===== config.mk =====
export PLATFORM = ihp-sg13g2
export DESIGN_NAME = flocra_axil_intr_slave
export DESIGN_NICKNAME = d
export VERILOG_FILES = /design/src/rtl/flocra_intr_pkg.sv /design/src/rtl/flocra_intr_core.sv /design/src/rtl/flocra_axil_intr_slave.sv
export SDC_FILE = /design/constraint.sdc
export NUM_CORES = 1
export LEC_CHECK = 0
export BUFFER_PORTS_ARGS = -buffer_cell sg13g2_buf_2
export CAP_MARGIN = 25
export CORE_UTILIZATION = 34
export DETAILED_ROUTE_END_ITERATION = 12
export HOLD_SLACK_MARGIN = 0.08
export PLACE_DENSITY = 0.81
export SYNTH_ARGS = -nofsm -noshare
export SYNTH_HDL_FRONTEND = slang
export SYNTH_SLANG_ARGS = --single-unit
export TNS_END_PERCENT = 100

===== constraint.sdc =====
create_clock -name s_axi_intr_aclk -period 1.1 [get_ports s_axi_intr_aclk]
set_input_delay 0.055 -clock s_axi_intr_aclk [delete_from_list [all_inputs] [get_ports s_axi_intr_aclk]]
set_output_delay 0.055 -clock s_axi_intr_aclk [all_outputs]
set_load 0.005 [all_outputs]

===== src/rtl/flocra_intr_pkg.sv =====
// ---------------------------------------------------------------------------
// flocra_intr_pkg : register map, response codes and channel FSM states
// Rev 1.0
// ---------------------------------------------------------------------------
`default_nettype none

package flocra_intr_pkg;

  localparam logic [7:0] ADDR_GIER = 8'h00;
  localparam logic [7:0] ADDR_IER  = 8'h04;
  localparam logic [7:0] ADDR_ISR  = 8'h08;
  localparam logic [7:0] ADDR_IAR  = 8'h0C;
  localparam logic [7:0] ADDR_IPR  = 8'h10;

  localparam logic [1:0] RESP_OKAY   = 2'b00;
  localparam logic [1:0] RESP_SLVERR = 2'b10;

  typedef enum logic {W_IDLE, W_RESP} wr_state_e;
  typedef enum logic {R_IDLE, R_DATA} rd_state_e;

  typedef enum logic [2:0] {
    REG_GIER, REG_IER, REG_ISR, REG_IAR, REG_IPR, REG_NONE
  } reg_e;

  // Byte address to register select; the two low address bits are ignored.
  function automatic reg_e decode_addr(input logic [31:0] byte_addr);
    logic [31:0] word;
    word = byte_addr & 32'hFFFF_FFFC;
    case (word)
      32'(ADDR_GIER): return REG_GIER;
      32'(ADDR_IER):  return REG_IER;
      32'(ADDR_ISR):  return REG_ISR;
      32'(ADDR_IAR):  return REG_IAR;
      32'(ADDR_IPR):  return REG_IPR;
      default:        return REG_NONE;
    endcase
  endfunction

endpackage

`default_nettype wire


===== src/rtl/flocra_intr_core.sv =====
// ---------------------------------------------------------------------------
// flocra_intr_core : edge capture, GIER/IER/ISR storage and registered irq
// Rev 1.0
// ---------------------------------------------------------------------------
`default_nettype none

module flocra_intr_core
  import flocra_intr_pkg::*;
#(
  parameter int C_NUM_OF_INTR      = 1,
  parameter int C_IRQ_ACTIVE_STATE = 1
) (
  input  logic                     clk_i,
  input  logic                     rst_ni,
  input  logic [C_NUM_OF_INTR-1:0] intr_src_i,
  input  logic                     wr_en_i,
  input  reg_e                     wr_sel_i,
  input  logic [31:0]              wr_data_i,
  input  logic [3:0]               wr_strb_i,
  output logic                     gier_o,
  output logic [C_NUM_OF_INTR-1:0] ier_o,
  output logic [C_NUM_OF_INTR-1:0] isr_o,
  output logic                     irq_o
);

  localparam logic IRQ_ACT = 1'(C_IRQ_ACTIVE_STATE);
  localparam int   N       = C_NUM_OF_INTR;

  logic         gier_q, gier_d;
  logic [N-1:0] ier_q, ier_d;
  logic [N-1:0] isr_q, isr_d;
  logic [N-1:0] src_dly_q;
  logic         irq_q, irq_d;
  logic [31:0]  bmask;
  logic [N-1:0] clr;
  logic         unused_wdata;

  assign bmask = {{8{wr_strb_i[3]}}, {8{wr_strb_i[2]}},
                  {8{wr_strb_i[1]}}, {8{wr_strb_i[0]}}};
  assign unused_wdata = ^{wr_data_i, bmask};

  always_comb begin
    gier_d = gier_q;
    ier_d  = ier_q;
    clr    = '0;
    if (wr_en_i) begin
      case (wr_sel_i)
        REG_GIER: if (wr_strb_i[0]) gier_d = wr_data_i[0];
        REG_IER:  ier_d = (ier_q & ~bmask[N-1:0]) | (wr_data_i[N-1:0] & bmask[N-1:0]);
        REG_IAR:  clr = wr_data_i[N-1:0] & bmask[N-1:0];
        default:  ;
      endcase
    end
    // A new rising edge overrides a same-cycle acknowledge of that bit.
    isr_d = (isr_q & ~clr) | (intr_src_i & ~src_dly_q);
    irq_d = (gier_q && |(isr_q & ier_q)) ? IRQ_ACT : ~IRQ_ACT;
  end

  always_ff @(posedge clk_i or negedge rst_ni) begin
    if (!rst_ni) begin
      gier_q    <= 1'b0;
      ier_q     <= '0;
      isr_q     <= '0;
      src_dly_q <= '0;
      irq_q     <= ~IRQ_ACT;
    end else begin
      gier_q    <= gier_d;
      ier_q     <= ier_d;
      isr_q     <= isr_d;
      src_dly_q <= intr_src_i;
      irq_q     <= irq_d;
    end
  end

  assign gier_o = gier_q;
  assign ier_o  = ier_q;
  assign isr_o  = isr_q;
  assign irq_o  = irq_q;

endmodule

`default_nettype wire


===== src/rtl/flocra_axil_intr_slave.sv =====
// ---------------------------------------------------------------------------
// flocra_axil_intr_slave : AXI4-Lite responder for the flocra interrupt block
// Rev 1.0
// ---------------------------------------------------------------------------
`default_nettype none

module flocra_axil_intr_slave
  import flocra_intr_pkg::*;
#(
  parameter int C_S_AXI_DATA_WIDTH = 32,
  parameter int C_S_AXI_ADDR_WIDTH = 5,
  parameter int C_NUM_OF_INTR      = 1,
  parameter int C_IRQ_ACTIVE_STATE = 1
) (
  input  logic                          s_axi_intr_aclk,
  input  logic                          s_axi_intr_aresetn,
  input  logic [C_S_AXI_ADDR_WIDTH-1:0] s_axi_intr_awaddr,
  input  logic [2:0]                    s_axi_intr_awprot,
  input  logic                          s_axi_intr_awvalid,
  output logic                          s_axi_intr_awready,
  input  logic [31:0]                   s_axi_intr_wdata,
  input  logic [3:0]                    s_axi_intr_wstrb,
  input  logic                          s_axi_intr_wvalid,
  output logic                          s_axi_intr_wready,
  output logic [1:0]                    s_axi_intr_bresp,
  output logic                          s_axi_intr_bvalid,
  input  logic                          s_axi_intr_bready,
  input  logic [C_S_AXI_ADDR_WIDTH-1:0] s_axi_intr_araddr,
  input  logic [2:0]                    s_axi_intr_arprot,
  input  logic                          s_axi_intr_arvalid,
  output logic                          s_axi_intr_arready,
  output logic [31:0]                   s_axi_intr_rdata,
  output logic [1:0]                    s_axi_intr_rresp,
  output logic                          s_axi_intr_rvalid,
  input  logic                          s_axi_intr_rready,
  input  logic [C_NUM_OF_INTR-1:0]      intr_src,
  output logic                          irq
);

  wr_state_e wr_state_q, wr_state_d;
  rd_state_e rd_state_q, rd_state_d;
  logic        awready_q, awready_d;
  logic        bvalid_q, bvalid_d;
  logic [1:0]  bresp_q, bresp_d;
  logic        arready_q, arready_d;
  logic        rvalid_q, rvalid_d;
  logic [1:0]  rresp_q, rresp_d;
  logic [31:0] rdata_q, rdata_d;

  reg_e                     wr_sel, rd_sel;
  logic                     wr_en;
  logic [31:0]              rd_word;
  logic                     gier;
  logic [C_NUM_OF_INTR-1:0] ier, isr;
  logic                     unused_prot;

  assign unused_prot = ^{s_axi_intr_awprot, s_axi_intr_arprot};
  assign wr_sel = decode_addr(32'(s_axi_intr_awaddr));
  assign rd_sel = decode_addr(32'(s_axi_intr_araddr));

  // awready/wready are one registered pulse; the handshake edge commits the write.
  always_comb begin
    wr_state_d = wr_state_q;
    awready_d  = 1'b0;
    bvalid_d   = bvalid_q;
    bresp_d    = bresp_q;
    wr_en      = 1'b0;
    case (wr_state_q)
      W_IDLE: begin
        if (awready_q) begin
          wr_en      = (wr_sel != REG_NONE);
          bresp_d    = (wr_sel == REG_NONE) ? RESP_SLVERR : RESP_OKAY;
          bvalid_d   = 1'b1;
          wr_state_d = W_RESP;
        end else if (s_axi_intr_awvalid && s_axi_intr_wvalid) begin
          awready_d = 1'b1;
        end
      end
      W_RESP: begin
        if (s_axi_intr_bready) begin
          bvalid_d   = 1'b0;
          wr_state_d = W_IDLE;
        end
      end
      default: wr_state_d = W_IDLE;
    endcase
  end

  always_comb begin
    case (rd_sel)
      REG_GIER: rd_word = {31'b0, gier};
      REG_IER:  rd_word = 32'(ier);
      REG_ISR:  rd_word = 32'(isr);
      REG_IPR:  rd_word = 32'(isr & ier);
      default:  rd_word = '0;
    endcase
  end

  always_comb begin
    rd_state_d = rd_state_q;
    arready_d  = 1'b0;
    rvalid_d   = rvalid_q;
    rresp_d    = rresp_q;
    rdata_d    = rdata_q;
    case (rd_state_q)
      R_IDLE: begin
        if (arready_q) begin
          rdata_d    = rd_word;
          rresp_d    = (rd_sel == REG_NONE) ? RESP_SLVERR : RESP_OKAY;
          rvalid_d   = 1'b1;
          rd_state_d = R_DATA;
        end else if (s_axi_intr_arvalid) begin
          arready_d = 1'b1;
        end
      end
      R_DATA: begin
        if (s_axi_intr_rready) begin
          rvalid_d   = 1'b0;
          rd_state_d = R_IDLE;
        end
      end
      default: rd_state_d = R_IDLE;
    endcase
  end

  always_ff @(posedge s_axi_intr_aclk or negedge s_axi_intr_aresetn) begin
    if (!s_axi_intr_aresetn) begin
      wr_state_q <= W_IDLE;
      awready_q  <= 1'b0;
      bvalid_q   <= 1'b0;
      bresp_q    <= RESP_OKAY;
      rd_state_q <= R_IDLE;
      arready_q  <= 1'b0;
      rvalid_q   <= 1'b0;
      rresp_q    <= RESP_OKAY;
      rdata_q    <= '0;
    end else begin
      wr_state_q <= wr_state_d;
      awready_q  <= awready_d;
      bvalid_q   <= bvalid_d;
      bresp_q    <= bresp_d;
      rd_state_q <= rd_state_d;
      arready_q  <= arready_d;
      rvalid_q   <= rvalid_d;
      rresp_q    <= rresp_d;
      rdata_q    <= rdata_d;
    end
  end

  assign s_axi_intr_awready = awready_q;
  assign s_axi_intr_wready  = awready_q;
  assign s_axi_intr_bvalid  = bvalid_q;
  assign s_axi_intr_bresp   = bresp_q;
  assign s_axi_intr_arready = arready_q;
  assign s_axi_intr_rvalid  = rvalid_q;
  assign s_axi_intr_rresp   = rresp_q;
  assign s_axi_intr_rdata   = rdata_q;

  flocra_intr_core #(
    .C_NUM_OF_INTR      (C_NUM_OF_INTR),
    .C_IRQ_ACTIVE_STATE (C_IRQ_ACTIVE_STATE)
  ) u_core (
    .clk_i      (s_axi_intr_aclk),
    .rst_ni     (s_axi_intr_aresetn),
    .intr_src_i (intr_src),
    .wr_en_i    (wr_en),
    .wr_sel_i   (wr_sel),
    .wr_data_i  (s_axi_intr_wdata),
    .wr_strb_i  (s_axi_intr_wstrb),
    .gier_o     (gier),
    .ier_o      (ier),
    .isr_o      (isr),
    .irq_o      (irq)
  );

endmodule

`default_nettype wire

===== ihp-sg13g2_excerpts/config.mk =====
# Some lines of ihp-sg13g2/config.mk
# The design's config.mk overrides what is set with ?=.
export DONT_USE_CELLS += \
sg13g2_lgcp_1 \
sg13g2_sighold \
sg13g2_slgcp_1 \
sg13g2_dfrbp_2
export IO_PLACER_V ?= Metal2
export IO_PLACER_H ?= Metal3
export MIN_ROUTING_LAYER    ?= Metal2
export MAX_ROUTING_LAYER    ?= Metal5

===== ihp-sg13g2_excerpts/tech.lef =====
# Some lines of ihp-sg13g2/lef/sg13g2_tech.lef
LAYER Metal2
  TYPE ROUTING ;
  DIRECTION VERTICAL ;
  PITCH 0.48 ;
  WIDTH 0.20 ;
END Metal2
LAYER Metal3
  TYPE ROUTING ;
  DIRECTION HORIZONTAL ;
  PITCH 0.42 ;
  WIDTH 0.20 ;
END Metal3
LAYER Metal4
  TYPE ROUTING ;
  DIRECTION VERTICAL ;
  PITCH 0.48 ;
  WIDTH 0.20 ;
END Metal4
LAYER Metal5
  TYPE ROUTING ;
  DIRECTION HORIZONTAL ;
  PITCH 0.42 ;
  WIDTH 0.20 ;
END Metal5
# Some lines of ihp-sg13g2/lef/sg13g2_stdcell.lef
SITE CoreSite
  CLASS CORE ;
  SIZE 0.48 BY 3.78 ;
END CoreSite

===== ihp-sg13g2_excerpts/setRC.tcl =====
# Some lines of ihp-sg13g2/setRC.tcl
# Resistance in kohm and capacitance in pF, per um of wire. Final timing uses extracted values instead.
set_layer_rc -layer Metal2 -resistance 2.53519E-03 -capacitance 1.69121E-04
set_layer_rc -layer Metal3 -resistance 1.54329E-03 -capacitance 1.82832E-04
set_layer_rc -layer Metal4 -resistance 6.31424E-04 -capacitance 1.66454E-04
set_layer_rc -layer Metal5 -resistance 6.84051E-04 -capacitance 8.57431E-05
set_wire_rc -signal -resistance 2.07259E-03 -capacitance 1.73072E-04
set_wire_rc -clock -resistance 2.48603E-03 -capacitance 1.44812E-04

===== ihp-sg13g2_excerpts/cells.lib =====
/* Parts of the Liberty data used for synthesis and timing (excerpt, values as in the source). It
   holds, for a selection of cell families, the type with the most total area after synthesis of the
   first run. It also covers part of the worst setup path after layout of the first run. Some of
   that path's arcs have their delay table, with only the index points near the path's slews and
   loads. The other tables are samples, cut to their first index points. Other cells, attributes and
   tables are omitted. */
/* ihp-sg13g2/lib/sg13g2_stdcell_typ_1p20V_25C.lib */
library (sg13g2_stdcell_typ_1p20V_25C) {
  delay_model : table_lookup;
  capacitive_load_unit (1,pf);
  leakage_power_unit : "1pW";
  time_unit : "1ns";
  voltage_unit : "1V";
  nom_temperature : 25;
  nom_voltage : 1.2;
  operating_conditions (sg13g2_stdcell_typ_1p20V_25C) {
    process : 1;
    temperature : 25;
    voltage : 1.2;
  }
  power_lut_template (POWER_7x7ds1) {
    variable_1 : input_transition_time;
    variable_2 : total_output_net_capacitance;
  }
  lu_table_template (TIMING_DELAY_7x7ds1) {
    variable_1 : input_net_transition;
    variable_2 : total_output_net_capacitance;
  }
  power_lut_template (passive_POWER_7x1ds1) {
    variable_1 : input_transition_time;
  }
  cell (sg13g2_and3_1) {
    area : 12.7008;
    pin (X) {
      direction : "output";
      function : "(A*B*C)";
      timing () {
        related_pin : "C";
        timing_sense : positive_unate;
        timing_type : combinational;
        cell_rise (TIMING_DELAY_7x7ds1) {
          index_1 ("0.0186, 0.0966, 0.174");
          index_2 ("0.001, 0.0234");
          values ( \
            "0.102966, 0.178324", \
            "0.132, 0.208011", \
            "0.152779, 0.230248" \
          );
        }
      }
    }
    pin (A) {
      direction : "input";
      capacitance : 0.00253572;
      rise_capacitance : 0.0025286;
      fall_capacitance : 0.00254283;
    }
    pin (B) {
      direction : "input";
      capacitance : 0.00251441;
      rise_capacitance : 0.00255653;
      fall_capacitance : 0.00247229;
    }
    pin (C) {
      direction : "input";
      capacitance : 0.00252248;
      rise_capacitance : 0.00257661;
      fall_capacitance : 0.00246835;
    }
  }
  cell (sg13g2_buf_1) {
    area : 7.2576;
    cell_leakage_power : 110.317;
    pin (X) {
      direction : "output";
      function : "A";
      internal_power () {
        related_pin : "A";
        rise_power (POWER_7x7ds1) {
          index_1 ("0.0186, 0.0966");
          index_2 ("0.001, 0.0234, 0.039");
          values ( \
            "0.00571442, 0.00612442, 0.00611389", \
            "0.00544305, 0.00577911, 0.00585591" \
          );
        }
      }
    }
    pin (A) {
      direction : "input";
      capacitance : 0.00226339;
      rise_capacitance : 0.00229273;
      fall_capacitance : 0.00223405;
    }
  }
  cell (sg13g2_dfrbpq_1) {
    area : 48.9888;
    cell_leakage_power : 510.516;
    pin (Q) {
      direction : "output";
      function : "IQ";
      timing () {
        related_pin : "CLK";
        timing_sense : non_unate;
        timing_type : rising_edge;
        cell_fall (TIMING_DELAY_7x7ds1) {
          index_1 ("0.0186, 0.0966, 0.174");
          index_2 ("0.001, 0.0234");
          values ( \
            "0.154285, 0.209118", \
            "0.191894, 0.246853", \
            "0.217177, 0.272107" \
          );
        }
      }
    }
    pin (CLK) {
      direction : "input";
      capacitance : 0.00276968;
      rise_capacitance : 0.00296935;
      fall_capacitance : 0.00253673;
      internal_power () {
        rise_power (passive_POWER_7x1ds1) {
          index_1 ("0.0186, 0.0966, 0.174");
          values ( \
            "0.0110468, 0.0106605, 0.0106869" \
          );
        }
      }
    }
    pin (D) {
      direction : "input";
      capacitance : 0.00141962;
      rise_capacitance : 0.00140953;
      fall_capacitance : 0.00142972;
    }
    pin (RESET_B) {
      direction : "input";
      capacitance : 0.00508666;
      rise_capacitance : 0.00509659;
      fall_capacitance : 0.00507838;
    }
    ff (IQ,IQN) {
      clear : "RESET_B'";
      clocked_on : "CLK";
      next_state : "D";
    }
  }
  cell (sg13g2_dlygate4sd3_1) {
    area : 16.3296;
    pin (X) {
      direction : "output";
      function : "A";
      timing () {
        related_pin : "A";
        timing_sense : positive_unate;
        timing_type : combinational;
        cell_rise (TIMING_DELAY_7x7ds1) {
          index_1 ("0.0186, 0.0966, 0.174");
          index_2 ("0.001, 0.0234");
          values ( \
            "0.345051, 0.422955", \
            "0.385669, 0.463611", \
            "0.415674, 0.493533" \
          );
        }
      }
    }
    pin (A) {
      direction : "input";
      capacitance : 0.00150175;
      rise_capacitance : 0.00148316;
      fall_capacitance : 0.00152035;
    }
  }
  cell (sg13g2_nor2_1) {
    area : 7.2576;
    pin (Y) {
      direction : "output";
      function : "!(A+B)";
      timing () {
        related_pin : "B";
        timing_sense : negative_unate;
        timing_type : combinational;
        cell_rise (TIMING_DELAY_7x7ds1) {
          index_1 ("0.0186, 0.0966");
          index_2 ("0.001, 0.0234");
          values ( \
            "0.0354437, 0.167884", \
            "0.0583183, 0.203188" \
          );
        }
      }
    }
    pin (A) {
      direction : "input";
      capacitance : 0.00304068;
      rise_capacitance : 0.00301218;
      fall_capacitance : 0.00306918;
    }
    pin (B) {
      direction : "input";
      capacitance : 0.00291906;
      rise_capacitance : 0.00299277;
      fall_capacitance : 0.00284534;
    }
  }
  cell (sg13g2_o21ai_1) {
    area : 9.072;
    cell_leakage_power : 126.64;
    pin (Y) {
      direction : "output";
      function : "!((A1+A2)*B1)";
    }
    pin (A1) {
      direction : "input";
      capacitance : 0.00337155;
      rise_capacitance : 0.00346418;
      fall_capacitance : 0.00327892;
    }
    pin (A2) {
      direction : "input";
      capacitance : 0.0033406;
      rise_capacitance : 0.00352754;
      fall_capacitance : 0.00315366;
    }
    pin (B1) {
      direction : "input";
      capacitance : 0.00320963;
      rise_capacitance : 0.00329962;
      fall_capacitance : 0.00311964;
    }
  }
}

## The excerpt's cells in the synthesized netlist of the first run

Cells by type:

| cell type | number | area (sq um) |
|---|---|---|
| dfrbpq_1 | 14 | 685.8 |
| buf_1 | 34 | 246.8 |
| o21ai_1 | 10 | 90.7 |
| and3_1 | 2 | 25.4 |
| nor2_1 | 3 | 21.8 |
| types not in the excerpt (14) | 27 | 264.9 |
| all cells | 90 | 1335.4 |

## Cell delays on the worst setup path of the routed design of the first run

With extracted wires. A load is pins plus wire; the timer also models wire resistance, so a delay can differ from the table's value at that load.

- Path type: reg-to-reg
- Launch clock arrival: 0.1641 ns

Arc by arc:

| cell type | pins | transitions | wire delay to the input (ns) | slew at the input (ns) | load capacitance (pF) | arc delay (ns) |
|---|---|---|---|---|---|---|
| dfrbpq_1 | CLK -> Q | rise -> fall | 0.0000 | 0.0649 | 0.0212 | 0.2261 |
| nor2_1 | B -> Y | fall -> rise | 0.0002 | 0.0728 | 0.0069 | 0.0883 |
| and3_1 | C -> X | rise -> rise | 0.0000 | 0.0805 | 0.0020 | 0.1296 |
| dlygate4sd3_1 | A -> X | rise -> rise | 0.0000 | 0.0288 | 0.0020 | 0.3539 |

- Data arrival time: 0.9621 ns
- Required time: 1.1543 ns
- Setup slack: 0.1922 ns

==> results of run 1 <==
[synthesized netlist by cell type (all sizes together)]
master and instances:
a21o 1, a21oi 1, a221oi 1, and3 2, buf 34, dfrbpq 14
inv 6, mux2 3, nand2 4, nand2b 4, nand3 1, nor2 4
nor3 1, nor4 2, o21ai 10, or3 1, tielo 1
[sequential cells by signal, indices dropped and copies added, names as in the netlist]
name and flops:
rd_state_q 1, s_axi_intr_arready 1, s_axi_intr_awready 1, s_axi_intr_bresp 1, s_axi_intr_bvalid 1, s_axi_intr_rdata 1
s_axi_intr_rresp 1, s_axi_intr_rvalid 1, u_core.gier_o 1, u_core.ier_o 1, u_core.irq_o 1, u_core.isr_o 1
u_core.src_dly_q 1, wr_state_q 1
[through the flow]
step / instance area [um^2] / hold slack, ps / utilization [%] / instances / setup WS [ps]
CTS: 1687 / 83.01 / 44.71 / 123 / 182.5
floorplan: 1568 / 87.23 / - / 122 / 313.3
global route: 1687 / 90.86 / 44.71 / 123 / 131.1
finish: 1687 / 86.98 / 44.71 / 123 / 192.2
detailed placement: 1546 / 152.2 / 40.96 / 113 / 264.0
global placement: 1546 / 153.0 / 40.96 / 113 / 278.8
[worst min-delay path, delay by kind of cell]
family                 cells  cell delay, ps
buffers and inverters      1              70
AOI/OAI and AO/OA          2             100
[kinds of logic (layout without fill, tap and decap cells)]
kind of cell | Yosys count | after routing | synth area share [%]
compound gates | 13 | 13 | 9.511
buf+inv | 40 | 41 | 20.92
flops | 14 | 14 | 51.36
mux | 3 | 3 | 4.076
other cells | 1 | 33 | 0.5435
simple gates | 19 | 19 | 13.59
[metal layers]
| metal | part of all wire [%] | global-route usage (%) |
|---|---|---|
| Metal2 | 50 | 10.53 |
| Metal3 | 49 | 6.685 |
| Metal4 | 1.1 | 0 |
| Metal5 | 0 | 0 |
[power by group through the flow]
stage | clock [mW] | sequential [mW] | combinational, mW
after floorplan | 0 | 0.946 | 0.152
after global placement | 0 | 0.949 | 0.246
after detailed placement | 0 | 0.959 | 0.254
after CTS | 0.146 | 0.945 | 0.275
after global routing | 0.165 | 0.958 | 0.316
final | 0.140 | 0.943 | 0.276
[how the worst max path moves through the flow]
stage	endpoint	slack, ps
floorplan	u_core.ier_o	310
global placement	u_core.ier_o	280
detailed placement	u_core.ier_o	260
CTS	s_axi_intr_awready	180
global route	s_axi_intr_awready	130
finish	s_axi_intr_awready	190
[area by class of cell]
class                      instances  area share, %
clock buffer                       3          1.613
inverter                           6          1.935
multi-input combinational         35          21.51
sequential                        14          40.65
tie                               33          14.19
timing repair buffer              32          20.11
==> results.txt, run 1 <==
The max-fanout violation count came out at 0. The register-to-register setup slack is 190 ps. The worst reg2reg path depth is 3. Leaving out fill and tap cells, the most frequent cell in the layout is sg13g2_tielo. The logic depth of the worst path, buffers included is 3.

The number of max-slew violations in the final report is 0. CTS saw 14 sinks. Summed over all layers, the global routing overflow is 0. Across the whole layout, storage elements account for 685.8 um^2. The remaining antenna violation count came out at 0.

The worst setup path is launched from a flop. The core region area came out at 3774 um^2. The count of H-tree levels built during CTS is 1. At the end of routability-driven placement, the weighted congestion stood at 0.5570. The final total negative setup slack is 0 ps. The mapped netlist covers 1335 um^2. Across every metal layer, demand over resource in global routing totals 4.183%. The largest total area in the synthesized netlist belongs to sg13g2_dfrbpq_1. Of the total power, the share spent switching nets is 20.08%. The setup violation total in the final timing report came out at 0. The die footprint is 9539 um^2.

The die outline height is 97.67 um. Of all nets on the critical path, the largest fanout is 5. The count of synthesis-stage warnings from yosys came out at 1. The TritonCTS clock tree is done. Dividing the detail-routed wire length by the instance count gives 21.99 um. The number of distinct standard cells referenced by the synthesized netlist came out at 19. The buffer count from post-CTS setup fixing is 0. The width of the chip is 97.67 um. The deepest clock path buffer count is 2. The fill cell total of the finished layout came out at 230. During placement, the flow inserted port buffers numbering 24.

The type of element capturing the critical path is a flop. The transition time of the tightest slew-check pin is between 200 and 250 ps. In this run the critical register-to-register path is captured at s_axi_intr_awready. The critical path goes through nor2_1, and3_1, dlygate4sd3_1. The pin count of the biggest net entering global routing came out at 9. The initial antenna violation count came to 0. The routed length on Metal2 came out at 1343 um. The Metal3 routed wirelength came out at 1332 um.

The source of the worst hold timing path is s_axi_intr_araddr[4]. For the worst setup path, the data required time is ~1200 ps. On the critical path the largest part of the delay comes from buffers and inverters.

The global-route wire length before repair came out at 4132 um. Cells with a size suffix above 1 make up 23.58% of the layout. The clock period minus final worst setup slack is a little over 900 ps. The relative contribution of combinational cells to total power came out at 20.3%. The max-cap check violation count is 0.

The synthesis-stage register bit count came out at 14. For the final database, setup skew stands at 0.6020 ps. The fraction of power consumed by the clock network is 10.3%. The critical path arrival is 960 ps.

The power per cell area came out at 805.1 nW/um^2. The number of antenna diodes is 0. The leakage power is 138.0 nW. For this design the total switching power over the nets is 0.2728 mW. The portion of synthesized cell area occupied by the leading cell type came out at between 50 and 60%. The detail-routed via count per cell came out at between 4 and 5. The clock root buffer is sg13g2_buf_2.

The part of the Yosys area used for sequential elements is 51.36%. The slowest cell on the critical path is sg13g2_dlygate4sd3_1. The detailed-router iteration count before antenna repair came out at 4.

The clock insertion delay at the later pin of the skew report came out at about 160 ps. The post-synthesis cell count is 90. Per report_power, the sequential group accounts for 69.4% of the total. The most critical setup path has its startpoint at s_axi_intr_awready.

After detailed routing, the Metal4 layer carries 29 um of wire. The worst hold path was traced through 3 stages. The final count of hold timing violations was 0. By startpoint and endpoint, the worst setup path is classified as reg2reg. The share of the clock period used by the worst path after layout came out at 82.53%.

The number of clock buffers inserted by TritonCTS came out at 3. The final routed wirelength across all metal layers is 2705 um. Yosys attributes the largest share of cell area to sg13g2_dfrbpq_1 51%, sg13g2_buf_1 18%, sg13g2_o21ai_1 6.8%. The worst relative slew slack came out at 91.68%. The post-synthesis average cell area came out at 14.84 um^2.

Setup repair after global routing left no endpoint under its margin. The worst min-delay path category is in2reg. The run finished with clean final reports. The number of global-route vias before repair came out at 614. For this design the top-level I/O count stands at ~100. The starting utilization of the core area is 35.38%. The site row count came out at 16. After clock tree synthesis, the clock-pin slew on the worst setup and hold paths is 70 ps. The hold buffer count at CTS came out at 7. In the layout the commonest cells are 33 x sg13g2_tielo, 27 x sg13g2_buf_2, 14 x sg13g2_dfrbpq_1, 10 x sg13g2_o21ai_1, 7 x sg13g2_dlygate4sd3_1. The number of buffer and inverter stages on the critical path came out at 1. The post-cts sizing count is 0. The cell internal power dissipation is between 1 and 1.5 mW.

In the final design database the tool counted 185 nets. The overall via count from detail_route came out at 531. The highest cell delay on the worst timing path is 350 ps.

The footprint of the multi-input gates came out at roughly 360 um^2. The first routing iteration left 63 violations. The maximum operating frequency came out at around 1100 MHz. The overall power consumption came out at 1.359 mW. The residual DRC count came out at 0.

The tap cell count came out at 0. The origin of the critical flop-to-flop path is s_axi_intr_awready. The layout overhead on the synthesized area is 26.36%. The path with the worst hold slack has its endpoint at s_axi_intr_rresp[1]. Across the VDD grid, the largest voltage drop is around 7 mV.
No activity file was read; power rests on OpenSTA's default activity.
==> inputs of run 2 (changes only) <==
Clock period 1.1 ns to 0.93 ns, I/O delays scaled along.
==> run 2 against run 1 <==
  * Combinational power rose by 18%
  * Global-route usage is 0.17 points higher
  * Routed wire length grew 2.1%
  * Count of clock-buffer cells in the layout is the same
  * Critical path depth rose by 3
  * Via count up 1.1%
  * Non-clock buffer count rose by 2
  * Cell area is 2.0% higher
  * Critical path type is now in2reg
  * Highest routed layer unchanged
==> results.txt, run 2 (synthesized netlist as in run 1, its figures left out) <==
The run finished with clean final reports. The worst relative slew slack is 93.65%. The critical path is of the in2reg type. The first global-routing pass estimated 4298 um of wire. The library cells used most frequently in the layout, excluding fill and tap cells, are 33 x sg13g2_tielo, 28 x sg13g2_buf_2, 14 x sg13g2_dfrbpq_1, 10 x sg13g2_o21ai_1, 9 x sg13g2_dlygate4sd3_1. STA classifies the critical path endpoint as a flop. The category of the worst setup path launch point is an input pin. The critical path arrival came out at 950 ps.

The design area is 1722 um^2. The setup violation total in the final timing report is 0. The clock reaches the later pin of the worst-skew pair after roughly 170 ps.

The final total negative setup slack is 0 ps. The clock period minus final worst setup slack is 885.6 ps. Metal2 is the most crowded layer.

The worst slack at placement came out at 93.19 ps. The share of the clock period used by the worst path after layout came out at 95.23%. The total global-route track usage is 4.351%.

The clock net sink count came out at 14. The number of primary I/O pins is around 100. The global placement routability congestion came out at 0.5593. For this run, global-route usage on Metal4 was measured as 0%.

Cells with a size suffix above 1 make up 24.00% of the layout. The share of the core filled with cells came out at 45.63%. The overall power consumption is 1.612 mW. In this run the static leakage power is 137.3 nW.

Together, buffers and inverters on the worst path number 2. The floorplan has 16 rows. TritonCTS built the clock tree. The detail-routed via count per cell came out at 4.296. Global routing consumed, on the Metal2 layer, 11.16% of the routing resources. Setup repair after global routing left no endpoint under its margin. The core region area is about 3800 um^2. The endpoint required time on the critical path is 990 ps. Walking the worst path, the cells encountered are dlygate4sd3_1, buf_2, nand2b_1, or3_1, nor2_2, mux2_1. The count of non-filler cells in the finished layout came out at 125. Across the run, the number of max-cap violations was 0. The worst slack on hold paths is 108.2 ps. The die is 97.67 um tall. The transition time of the tightest slew-check pin is 159.2 ps. The width of the chip is 97.67 um. The max-fanout violation count came out at 0. The detailed-placement wirelength estimate is 2375 um. The highest cell delay on the worst timing path came out at 360 ps. The initial antenna violation count is 0. The die footprint is 9539 um^2. Among all stages on the critical path, the largest delay is contributed by sg13g2_dlygate4sd3_1. The first-iteration detailed-routing DRC count came out at 50. The detailed-router iteration count before antenna repair is 4. In this run the worst path has a maximum fanout of 2. The worst min-delay path category is in2async. The number of nets in the final layout came out at 187. In this run the tool buffered the top-level ports with 24 buffer cells. The largest clock skew in the final design is between 2 and 3 ps. The worst register-to-register path begins at wr_state_q. The standard cell area after detailed placement came out at 1548 um^2. The maximum operating frequency came out at 1129 MHz. The clock root buffer is sg13g2_buf_2. The pin count of the biggest net entering global routing is 9. The number of clock buffers inserted by TritonCTS is 3. The buffer count from post-CTS setup fixing is 0.

The starting utilization of the core area is 35.38%. The tap cell count came out at 0. Leaving out fill and tap cells, the most frequent cell in the layout is sg13g2_tielo. The residual DRC count came out at 0.

The deepest clock path buffer count is 2. The overall overflow remaining after global route came out at 0. The layout overhead on the synthesized area is 28.94%. In this run the worst setup path begins at s_axi_intr_awaddr[4]. The setup slack of the critical path after layout came out at about 44 ps.

Clock-pin slew was measured on the worst setup and hold paths at approximately 70 ps. The count of H-tree levels built during CTS came out at 1. The critical path's top delay family is buffers and inverters. The highest ir drop seen on vdd came out at 5.352 mV. The number of global-route vias before repair came out at 621.

The overall via count from detail_route is around 540. After detailed routing, the total wire length is about 2800 um. The number of antenna diodes came out at 0.

The power per cell area is between 900 and 1000 nW/um^2. The final count of hold timing violations is 0. The wire length per cell is 22.10 um. The number of cells after detailed placement is 113.

The remaining antenna violation count is 0. The Metal3 demand-to-capacity share in global routing is under 10%. The number of max-slew violations in the final report was 0.
==> run 2: final cells by class <==
cell class	count	area [um^2]
multi-input combinational	35	362.9
tie	33	239.5
timing repair buffer	34	373.8
clock buffer	3	27.22
sequential	14	685.8
inverter	6	32.66
fill	230	2052
==> run 2: path summary, 6_finish.rpt <==
check / end / slack (ps) / cells past startpoint
min in group s_axi_intr_aclk: s_axi_intr_bresp[1] / 120 / 3
min reg2reg: s_axi_intr_arready / 270 / 1
max reg2reg: u_core.ier_o / 80 / 4
min: rd_state_q / 110 / 1
max in group asynchronous: u_core.src_dly_q / 630 / 2
max: u_core.ier_o / 40 / 6
==> run 2: power breakdown <==
group | switching, mW | internal [mW]
sequential | 0.0776 | 1.04
clock | 0.104 | 0.0647
combinational | 0.146 | 0.179
total | 0.328 | 1.28
==> run 2: timing repair <==
action                                  in CTS  in global routing
gates resized for setup                      0                  0
hold endpoints to repair                    12                  0
hold buffers                                 9                  0
endpoints found under the setup margin       0                  0
==> run 2: routing by layer <==
layer / routed length, um / vias up
Metal1: - / 309
Metal2: 1392 / 224
Metal3: 1331 / 4
Metal4: 38 / 0
Metal5: 0 / -
==> inputs of run 3 (changes only) <==
Settings changed: CELL_PAD_IN_SITES_DETAIL_PLACEMENT set to 2, CELL_PAD_IN_SITES_GLOBAL_PLACEMENT set to 2, CORE_UTILIZATION 34 to 17, PLACE_DENSITY 0.81 to 0.82.
==> run 3 against run 2 <==
  * Critical path depth unchanged
  * Register-to-register slack about the same
  * Worst hold slack better by 0.86 ps
  * Routed wire length up 19%
  * Via count up 1.5%
  * Sequential cell count unchanged
  * Die area up 60%
  * Core utilization down 23 points
  * Largest cell class unchanged
  * Largest power group unchanged
==> results.txt, run 3 (synthesized netlist as in run 1, its figures left out) <==
The category of the worst setup path launch point is an input pin. The tap cell count came out at 0. The uppermost layer routed is Metal3. The number of antenna diodes in the final layout is 0.

The endpoint required time on the critical path came out at 1000 ps. IR analysis of the VDD net gives a maximum drop of 2.403 mV. The routed length on Metal2 is 2067 um. The detail-routed via count per cell came out at 4.325. The worst reg2reg path depth came out at 4. Setup slack closes at 48.39 ps. The cell sitting at the root of the clock tree is a sg13g2_buf_4. The total Metal4 wirelength after detailed routing is 0 um.

The number of global-route vias before repair came out at 669. The largest clock skew in the final design is 2.675 ps. The maximum operating frequency came out at ~1100 MHz.

The clock insertion delay at the later pin of the skew report is 180 ps. Measured along the y axis, the die boundary spans 123.6 um. The standard cell area after detailed placement came out at 1555 um^2. TritonCTS built the clock tree. The remaining antenna violation count came out at 0. The transition time of the tightest slew-check pin came out at 168.0 ps. The floorplan step set the die width to 123.6 um.

The worst setup path is captured at a flop. The Metal3 routed wirelength came out at ~1200 um. For this block, the routed nets add up to 3292 um of wire.

The detailed router finished its first iteration with 19 violations. The global placement routability congestion came out at 0.4921. The core region area is 7679 um^2.

The critical path arrival came out at 950 ps. The residual DRC count came out at 0. Prior to clock tree synthesis, the placed netlist has a worst setup slack of 92.24 ps.

The proportion of layout cells with a drive suffix above 1 came out at around a quarter. The number of clock buffers inserted by TritonCTS came out at 3. The worst relative slew slack came out at 93.30%. The library cell used most frequently in the layout, excluding fill and tap cells, is sg13g2_tielo. The number of max-slew violations in the final report is 0. The deepest clock path buffer count is 2. The overall overflow remaining after global route is 0.

The first global-routing pass estimated 4888 um of wire. The wire length per cell came out at 26.13 um. The share of the clock period used by the worst path after layout is 94.80%. Setup repair after global routing left no endpoint under its margin. The critical path in this run is classified as in2reg. The maximum fanout encountered on the critical timing path came out at 2. The pin count of the biggest net entering global routing came out at 9. After layout, the minimum clock period comes to approximately 880 ps. For this design the ratio of total power to cell area is between 900 and 1000 nW/um^2. The worst min-delay path category is in2async. In the layout the commonest cells are 33 x sg13g2_tielo, 25 x sg13g2_buf_2, 14 x sg13g2_dfrbpq_1, 10 x sg13g2_o21ai_1, 9 x sg13g2_dlygate4sd3_1.

The initial antenna violation count came out at 0. At the end of the flow, the number of nets in the layout was 188. For this design, the sink count on the clock tree is 14. The detailed-router iteration count before antenna repair is 3. The site row count came out at 23. The max-cap check violation count is 0.

The final count of hold timing violations is 0. The clock input transition at the sequential cells of the worst setup and hold paths came out at 50 ps. The overall via count from detail_route is ~550.

The leakage power is between 300 and 400 nW. The count of input and output buffers came out at 24. The die footprint came out at 15280 um^2.

The total global-route track usage came out at under 10%. The layout overhead on the synthesized area came out at 30.71%. The flow ran to the end, and the final reports show no timing, DRC or antenna violations.

The overall power consumption came out at 1.707 mW. The final total negative setup slack is 0 ps. The initial utilization of the core area, before any placement, comes to between 10% and 20%. The max-fanout violation count is 0. Summed over all nets, the half-perimeter wirelength after detailed placement is between 2000 and 3000 um.

In this run the number of H-tree levels came out at 1. The setup violation total in the final timing report is 0. The design area came out at 1745 um^2. The number of primary I/O pins is slightly above 100.
==> run 3: changes by cell type in the layout (fill, tap and decap cells not counted) <==
cell and change:
sg13g2_buf_1 +1, sg13g2_buf_2 -3, sg13g2_buf_4 +3
==> run 3: stage by stage <==
step                      cells  hold slack [ps]  util (%)
after floorplan             122            78.73         -
after global placement      114            145.0     20.25
after detailed placement    114            148.5     20.25
after CTS                   126            107.5     22.73
after global routing        126            111.7     22.73
final                       126            109.1     22.73
==> run 3: critical path: stages <==
cell and delay (ps):
sg13g2_dlygate4sd3_1 360, sg13g2_buf_2 80, sg13g2_nand2b_1 100, sg13g2_or3_1 160, sg13g2_nor2_2 60, sg13g2_mux2_1 150
==> run 3: report_power, final <==
part / total [mW] / internal (mW) / switching, mW
clock network: 0.250 / 0.119 / 0.130
logic: 0.338 / 0.181 / 0.157
registers: 1.12 / 1.04 / 0.0748
total: 1.71 / 1.34 / 0.362
==> run 3: layout make-up <==
cell class	count	area, um^2
repair buffers	35	381.0
flip-flops and latches	14	685.8
multi-input cells	35	362.9
clock buffers	3	43.55
tie cells	33	239.5
inverters	6	32.66
fillers	577	5933
==> run 3: worst paths after layout <==
kind	startpoint	endpoint	slack (ps)
hold reg to reg	rd_state_q	s_axi_intr_arready	260
setup reg to reg	wr_state_q	u_core.ier_o	90
min in group s_axi_intr_aclk	s_axi_intr_awaddr[2]	s_axi_intr_bresp[1]	130
max in group asynchronous	s_axi_intr_aresetn	u_core.irq_o	600
setup / recovery	s_axi_intr_awaddr[4]	u_core.ier_o	50
hold / removal	s_axi_intr_aresetn	u_core.ier_o	110
==> run 3: repair_timing <==
action                    in CTS  in global routing
setup buffers                  0                  0
hold endpoints to repair      12                  0
hold buffers                   9                  0
gates resized for setup        0                  0
==> run 3: per-layer routing <==
metal | vias up | global-route usage (%)
Metal4 | 0 | 0
Metal5 | - | 0
Metal1 | 310 | -
Metal3 | 0 | 3.980
Metal2 | 235 | 8.333
